## src/rtl/seq_mult_unit_if.sv

```systemverilog
// Request/response bundle for seq_mult_unit: operands and start in, busy/done/product back.
// The master issues requests; the slave is the multiplier.
interface seq_mult_unit_if #(
    parameter int WIDTH = 32
);
    logic               start;
    logic               signed_op;
    logic [WIDTH-1:0]   op_a;
    logic [WIDTH-1:0]   op_b;
    logic               busy;
    logic               done;
    logic [2*WIDTH-1:0] product;

    modport master (
        output start, signed_op, op_a, op_b,
        input  busy, done, product
    );

    modport slave (
        input  start, signed_op, op_a, op_b,
        output busy, done, product
    );
endinterface

```

## src/rtl/seq_mult_unit.sv

```systemverilog
// Radix-2 shift-add multiplier, signed or unsigned per request; optional MULT_EARLY_TERM_EN.
// Latency: done WIDTH clocks after the capture edge (1..WIDTH with MULT_EARLY_TERM_EN).
// Backpressure: start is ignored while busy; accepted in IDLE or in the DONE cycle.
module seq_mult_unit #(
    parameter  int WIDTH = 32,
    localparam int CNT_W = $clog2(WIDTH + 1)
) (
    input  logic          clk,
    input  logic          rst,
    seq_mult_unit_if.slave bus
);
    typedef enum logic [1:0] {
        S_IDLE = 2'd0,
        S_BUSY = 2'd1,
        S_DONE = 2'd2
    } state_t;

    state_t             state;
    logic [2*WIDTH-1:0] mcand;
    logic [2*WIDTH-1:0] acc;
    logic [WIDTH-1:0]   mplier;
    logic [CNT_W-1:0]   cnt;
    logic               neg;
    logic [2*WIDTH-1:0] prod_q;
    logic               busy_q;
    logic               done_q;

    logic [WIDTH-1:0]   mag_a;
    logic [WIDTH-1:0]   mag_b;
    logic [2*WIDTH-1:0] acc_sum;
    logic               last;

    assign bus.busy    = busy_q;
    assign bus.done    = done_q;
    assign bus.product = prod_q;

    always_comb begin
        mag_a   = (bus.signed_op && bus.op_a[WIDTH-1]) ? -bus.op_a : bus.op_a;
        mag_b   = (bus.signed_op && bus.op_b[WIDTH-1]) ? -bus.op_b : bus.op_b;
        // mcand is pre-shifted each cycle, so it already carries the iteration weight
        acc_sum = mplier[0] ? (acc + mcand) : acc;
`ifdef MULT_EARLY_TERM_EN
        last    = (cnt == CNT_W'(1)) || (mplier[WIDTH-1:1] == '0);
`else
        last    = (cnt == CNT_W'(1));
`endif
    end

    always_ff @(posedge clk) begin
        if (rst) begin
            state  <= S_IDLE;
            mcand  <= '0;
            acc    <= '0;
            mplier <= '0;
            cnt    <= '0;
            neg    <= 1'b0;
            prod_q <= '0;
            busy_q <= 1'b0;
            done_q <= 1'b0;
        end else begin
            case (state)
                S_IDLE, S_DONE: begin
                    done_q <= 1'b0;
                    if (bus.start) begin
                        mcand  <= {{WIDTH{1'b0}}, mag_a};
                        mplier <= mag_b;
                        acc    <= '0;
                        cnt    <= CNT_W'(WIDTH);
                        // a zero operand never yields a negated (-0) result
                        neg    <= bus.signed_op && (bus.op_a[WIDTH-1] ^ bus.op_b[WIDTH-1])
                                  && (|bus.op_a) && (|bus.op_b);
                        busy_q <= 1'b1;
                        state  <= S_BUSY;
                    end else begin
                        state  <= S_IDLE;
                    end
                end
                S_BUSY: begin
                    acc    <= acc_sum;
                    mcand  <= mcand << 1;
                    mplier <= mplier >> 1;
                    cnt    <= cnt - CNT_W'(1);
                    if (last) begin
                        prod_q <= neg ? -acc_sum : acc_sum;
                        done_q <= 1'b1;
                        busy_q <= 1'b0;
                        state  <= S_DONE;
                    end
                end
                default: begin
                    busy_q <= 1'b0;
                    done_q <= 1'b0;
                    state  <= S_IDLE;
                end
            endcase
        end
    end
endmodule

```

## src/flat_wrapper.sv

```systemverilog
// flat-port wrapper written by rule: the top's interface ports become plain ports
module seq_mult_unit_flat 
#(
    parameter  int WIDTH = 32,
    localparam int CNT_W = $clog2(WIDTH + 1)
)
  (clk, rst, bus_start, bus_signed_op, bus_op_a, bus_op_b, bus_busy, bus_done, bus_product);
  seq_mult_unit_if #(.WIDTH(WIDTH)) bus_i ();
  input  logic clk;
  input  logic rst;
  input wire logic [$bits(bus_i.start)-1:0] bus_start;
  input wire logic [$bits(bus_i.signed_op)-1:0] bus_signed_op;
  input wire logic [$bits(bus_i.op_a)-1:0] bus_op_a;
  input wire logic [$bits(bus_i.op_b)-1:0] bus_op_b;
  output wire logic [$bits(bus_i.busy)-1:0] bus_busy;
  output wire logic [$bits(bus_i.done)-1:0] bus_done;
  output wire logic [$bits(bus_i.product)-1:0] bus_product;
  assign bus_i.start = bus_start;
  assign bus_i.signed_op = bus_signed_op;
  assign bus_i.op_a = bus_op_a;
  assign bus_i.op_b = bus_op_b;
  assign bus_busy = bus_i.busy;
  assign bus_done = bus_i.done;
  assign bus_product = bus_i.product;
  seq_mult_unit #(.WIDTH(WIDTH)) u_core (.clk(clk), .rst(rst), .bus(bus_i));
endmodule
```

## config.mk

```make
export PLATFORM = asap7
export DESIGN_NAME = seq_mult_unit_flat
export DESIGN_NICKNAME = d
export VERILOG_FILES = /design/src/rtl/seq_mult_unit_if.sv /design/src/rtl/seq_mult_unit.sv /design/src/flat_wrapper.sv
export SDC_FILE = /design/constraint.sdc
export NUM_CORES = 1
export LEC_CHECK = 0
export ABC_AREA = 1
export BUFFER_PORTS_ARGS = -buffer_cell BUFx2_ASAP7_75t_R
export CAP_MARGIN = 20
export CORE_MARGIN = 1
export CORE_UTILIZATION = 35
export CORNER = TC
export DETAILED_ROUTE_END_ITERATION = 6
export HOLD_SLACK_MARGIN = 10.0
export PLACE_DENSITY_LB_ADDON = 0.05
export SLEW_MARGIN = 20
export SYNTH_ARGS = -nofsm -noshare
export SYNTH_HDL_FRONTEND = slang
export SYNTH_SLANG_ARGS = --single-unit
```

## constraint.sdc

```tcl
# times in ps, capacitances in fF
create_clock -name clk -period 840 [get_ports clk]
set_input_delay 168 -clock clk [delete_from_list [all_inputs] [get_ports clk]]
set_output_delay 168 -clock clk [all_outputs]
set_load 2 [all_outputs]
```

==> results.md, run 1 <==
* Outcome: completed
* Dpl ws at 230 ps
* Worst vdd ir at 1.46 mV
* Gpl congestion at 0.613
* Comb power frac at 0.233
* I/O pin total at 134
* Flop-to-flop setup slack at 233 ps
* Skew final at 12.4 ps
* CP Capture Type: flop
* Pwr Density at 2670 nW/um^2
* RSZ-0062 raised after global routing: false
* Final Cycle Share at 0.722
* Setup Crit Path Kind: reg2reg
* GRT overflow at 0
* Die Width at 32.0 um
* Setup bufs post-CTS at 0
* P_int at 621 uW
* Clock Path Buffers at 3
* Area of the mapped netlist at 315 um^2
* Fmax at 1650 MHz
* Share of layout cells above drive strength 1 at 0.249
* Clock power frac at 0.364
* Syn Area/Cell at 0.112 um^2
* LEAKAGE at 0.317 uW
* PortBufs at 133
* CTS resizes at 0
* Via/cell ratio at 7.30
* Tightest slew margin relative to the limit at 0.170
* P_sw at 274 uW
* CP arrival at 679 ps
* Syn nets at 2896
* Sequential share of the synthesized area at 0.217
* WL/cell at 2.75 um
* Synth Instances at 2827
* Drt drc at 0
* Hold Worst Slack at 59.9 ps
* Count of pins over their slew limit at 0
* Final WS setup at 233 ps
* DIE AREA at 1030 um^2
* Fillers at 4685
* TritonCTS clock tree: done
* Total GRT Usage at 0.100
* Netlist cell types at 44
* Startpoint types: flop
* Core Util, Final at 0.377
* Antenna cells at 0
* Root buffer cell: BUFx8
* CP required at 912 ps
* Max-cap violations at 0
* Synth warnings at 1
* Initial DRC count at 354
* Clock sink total at 235
* Initial Utilization at 0.354
* Vias in the first global route at 21400
* Synth Flop Type: DFFHQNx1
* Routed WL at 8720 um
* Global-route wire length before repair at 12800 um
* Switching Share at 0.306
* TritonRoute pass-1 iters at 4
* Min Clock Period, post-route at 607 ps
* Post-cts hold buffer count at 0
* CTS Buf Count at 17
* Vias at 23100
* Worst-path clk slew at 17 ps
* Setup TNS at 0 ps
* Chip Height at 32.0 um
* Fin nets at 2948
* # rows at 110
* Largest net degree at the start of global routing at 177
* Final hold vios at 0
* Post-route ant nets at 0
* Least-Margin Pin Slew at 265 ps
* Max FO, Critical Path at 5
* Seq cells post-synth at 235
* Final Setup Violations at 0
* Hold Path Class: reg2reg
* Core Area at 890 um^2
* CTS H-tree depth at 1
* Seq pwr share at 0.403
* Area grow syn2layout at 6.49%
* Async set or reset register ratio after synthesis at 0
* HPWL Detailed at 7020 um
* Clock latency on the worst-skew pair at 94 ps
## flip-flops by register name, indices dropped and copies added (netlist names)
register            cells
u_core.acc             64
u_core.bus.product     64
u_core.mcand           64
u_core.mplier          32
u_core.cnt              6
u_core.state            2
u_core.bus.busy         1
u_core.bus.done         1
u_core.neg              1
## power by group through the flow
stage	clock network (uW)	registers [uW]	logic, uW
floorplan	0	370	175
global placement	0	372	204
detailed placement	0	372	205
CTS	332	361	205
global route	342	361	220
finish	325	361	209
## stage by stage
step	total power, uW	cell area [um^2]	instances
after floorplan	544	315	2827
after global placement	576	325	3128
after detailed placement	577	325	3128
after CTS	898	333	3158
after global routing	923	336	3166
final	895	336	3166
## critical path: stages (launching register included)
cell and delay [ps]:
DFFHQNx1 73, INVx1 30, FAx1 51, INVx1 34, NAND3x1 28, NOR2x1 23
OAI21x1 18, NAND2x1 12, OAI21x1 27, NOR2x1 39, NAND3x2 31, NOR2x2 25
NAND3x2 23, NOR2x2 20, AND2x2 25, AOI21x1 23, NOR3x2 35, XOR2x2 41
OA21x2 21
## cell usage in the layout (no fill, tap or decap), types with 19 or more instances in the layout
cell / count
AND2x2: 84
AND3x1: 36
AO21x1: 101
AO32x1: 127
AOI21x1: 250
BUFx2: 134
DFFHQNx1: 234
INVx1: 495
NAND2x1: 265
NAND3x1: 31
NOR2x1: 338
NOR2x2: 19
OA21x2: 179
OAI21x1: 189
OAI22x1: 29
XNOR2x2: 58
XOR2x2: 116
## worst paths after layout
check,startpoint,endpoint,cells after the start
worst max-delay path,u_core.mcand[1],u_core.bus.product[40],18
worst min-delay path,u_core.mcand[63],u_core.mcand[63],1
worst max register to register,u_core.mcand[1],u_core.bus.product[40],18
worst min register to register,u_core.mcand[63],u_core.mcand[63],1
## cell families after synthesis
logic type	share of synthesized area
buffers and inverters	0.103
flip-flops	0.217
AO/OA/AOI/OAI	0.320
adder cells (fa/ha/maj)	0.00647
XOR/XNOR	0.0979
AND/OR/NAND/NOR	0.255
## synthesized netlist by cell type, drive strengths merged (2+ instances only)
cell type | number | share of area
INV | 516 | 0.072
NOR2 | 357 | 0.10
NAND2 | 275 | 0.078
AOI21 | 250 | 0.092
DFFHQN | 235 | 0.22
OAI21 | 189 | 0.070
OA21 | 179 | 0.058
AO32 | 127 | 0.047
XOR2 | 127 | 0.065
BUF | 123 | 0.031
AO21 | 102 | 0.028
AND2 | 87 | 0.025
XNOR2 | 64 | 0.033
AND3 | 36 | 0.010
NAND3 | 35 | 0.019
OAI22 | 29 | 0.013
OR3 | 18 | 0.0050
NOR3 | 17 | 0.0091
MAJ | 14 | 0.0058
OA211 | 12 | 0.0044
OR2 | 10 | 0.0028
AOI22 | 7 | 0.0032
OR4 | 5 | 0.0016
AOI211 | 4 | 0.0022
AND4 | 3 | 0.00097
AND5 | 2 | 0.00074
## routing by layer
layer	wire length [um]	vias up	share of wire	track usage
M1	-	9276	-	-
M2	3570	12900	0.41	0.229
M3	4510	782	0.52	0.221
M4	408	117	0.047	0.0149
M5	233	3	0.027	0.0179
M6	3	0	0.00034	0
M7	0	-	0	0
## final cells by class
class	count	area (um^2)	area share
clock buffer	24	7.16	0.0213
clock inverter	6	0.846	0.00252
inverter	516	22.9	0.0683
multi-input combinational	1953	214	0.638
sequential	235	68.5	0.204
tap	276	8.05	0.0240
timing repair buffer	156	14.0	0.0416
Power figures use the tool's default switching activity.
==> run 2, diff against run 1 <==
Clock period 840 ps to 499 ps, I/O delays scaled along.
==> results.md, run 2 (synthesized netlist as in run 1, its figures left out) <==
* RR Startpoint: u_core.acc[8]
* Clock sink total at 235
* Final WS setup at -28.7 ps
* Dpl ws at -44.8 ps
* Setup TNS at -815 ps
* WP buf/inv at 4
* HPWL Detailed at 7870 um
* TritonCTS clock tree: done
* M4 wire length at 521 um
* Critical Path End: u_core.bus.product[40]
* Critical path's largest stage delay at 60 ps
* GRT overflow at 0
* CTS Buf Count at 17
* Startpoint types: flop
* Placed Area at 369 um^2
* CP required at 575 ps
* Max FO, Critical Path at 5
* CTS H-tree depth at 1
* Max-cap violations at 0
* Initial Utilization at 0.354
* Post-route ant nets at 0
* Worst vdd ir at 2.68 mV
* Pwr Density at 4110 nW/um^2
* Chip Height at 32.0 um
* Routed wl M3 at 5220 um
* Area grow syn2layout at 22.5%
* Commonest non-fill, non-tap cells in the layout: BUFx3, INVx1, NOR2x1, AOI21x1, NAND2x1
* Most numerous cell on the critical path: NAND2x1
* Cell count along the critical path at 19
* Slowest-stage cell, CP: DFFHQNx1
* Die Width at 32.0 um
* Outcome: finished with violations
* Final hold vios at 0
* Clock Path Buffers at 3
* Origin of the worst setup path: u_core.acc[8]
* CP arrival at 604 ps
* Hold Path Class: in2reg
* CP Capture Type: flop
* I/O pin total at 134
* Count of pins over their slew limit at 0
* Antenna cells at 0
* LEAKAGE at 0.425 uW
* Global-route wire length before repair at 14000 um
* TritonRoute pass-1 iters at 4
* FF-to-FF End: u_core.bus.product[40]
* Cell-by-cell listing of the critical path: XOR2x2 -> NAND2x1 -> INVx1 -> BUFx3 -> NAND2x1 -> AOI21x1 -> OAI21x1 -> INVx2 -> NOR2x1 -> XOR2x1 -> AOI21x1 -> NAND2x1 -> NOR2x1 -> NAND2x1 -> INVx1 -> AOI21x1 -> NOR3x2 -> XOR2x2 -> OA21x2
* Clock power frac at 0.346
* FF-to-FF path depth at 19
* DIE AREA at 1030 um^2
* # rows at 110
* Clock latency on the worst-skew pair at 93 ps
* Finished Layout Cells at 3710
* Routed WL at 9610 um
* Total GRT Usage at 0.111
* Largest net degree at the start of global routing at 105
* WL/cell at 2.59 um
* P_int at 1090 uW
* Comb power frac at 0.275
* Least-Margin Pin Slew at 237 ps
* P_sw at 496 uW
* Flop-to-flop setup slack at -29 ps
* Gpl congestion at 0.616
* Fin nets at 3492
* # placed instances at 3614
* Tightest slew margin relative to the limit at 0.260
* Most common cell after layout, fill and taps aside: BUFx3
* Via/cell ratio at 6.98
* Hold Worst Slack at 38.0 ps
* Final Cycle Share at 1.06
* RSZ-0062 raised after global routing: true
* Core Area at 890 um^2
* Post-cts hold buffer count at 0
* Kind of cell adding the most delay to the critical path: simple AND/OR/NAND/NOR gates
* Worst-path clk slew at 17 ps
* Skew final at 11.4 ps
* Initial DRC count at 311
* Seq pwr share at 0.379
* Vias at 25900
* Setup Crit Path Kind: reg2reg
* Share of layout cells above drive strength 1 at 0.384
* Final Setup Violations at 43
* Switching Share at 0.312
* Fmax at 1890 MHz
* Vias in the first global route at 23700
* Wl on M2 at 3690 um
* Design area at 386 um^2
* Min Clock Period, post-route at 528 ps
* Root buffer cell: BUFx8
* PortBufs at 133
* Drt drc at 0
* Failing checks: setup timing
## run 2: timing repair
| item | CTS | global route |
|---|---|---|
| endpoints found under the setup margin | 43 | 46 |
| resized for setup | 34 | 26 |
| pin swaps | 86 | 56 |
| setup buffers | 45 | 22 |
## run 2: area by class of cell
class | instances | area [um^2]
clock buffers | 22 | 6.84
clock inverters | 8 | 1.28
fillers | 4847 | 504
inverters | 516 | 23.1
multi-input cells | 1953 | 217
flip-flops and latches | 235 | 68.6
well taps | 276 | 8.05
repair buffers | 700 | 61.2
## run 2: worst min-delay path by stage
stage | from | end | slack [ps] | cells after the start
finish | bus_op_b[29] | u_core.mplier[29] | 38 | 3
floorplan | u_core.mcand[63] | u_core.mcand[63] | 56 | 1
global route | bus_op_b[29] | u_core.mplier[29] | 31 | 3
global placement | u_core.mcand[63] | u_core.mcand[63] | 58 | 1
CTS | bus_op_b[29] | u_core.mplier[29] | 26 | 3
detailed placement | u_core.mcand[63] | u_core.mcand[63] | 58 | 1
## run 2: metal layers
layer,share of wire,global-route usage
M7,0,0
M6,0,0
M5,0.017,0.0149
M4,0.054,0.0152
M3,0.54,0.257
M2,0.38,0.241
## run 2: stage by stage
step / total power (uW) / utilization
after floorplan: 916 / -
after global placement: 1030 / 0.414
after detailed placement: 1030 / 0.414
after CTS: 1590 / 0.430
after global routing: 1640 / 0.434
final: 1590 / 0.434
## run 2: power groups by stage
stage | Sequential, uW | Combinational [uW] | Clock (uW)
after floorplan | 622 | 294 | 0
after global placement | 622 | 410 | 0
after detailed placement | 622 | 411 | 0
after CTS | 603 | 430 | 559
after global routing | 602 | 458 | 576
final | 602 | 438 | 549
## run 2: worst min-delay path, stage by stage
cell,delay (ps)
BUFx2,20
OAI21x1,15
AOI21x1,8
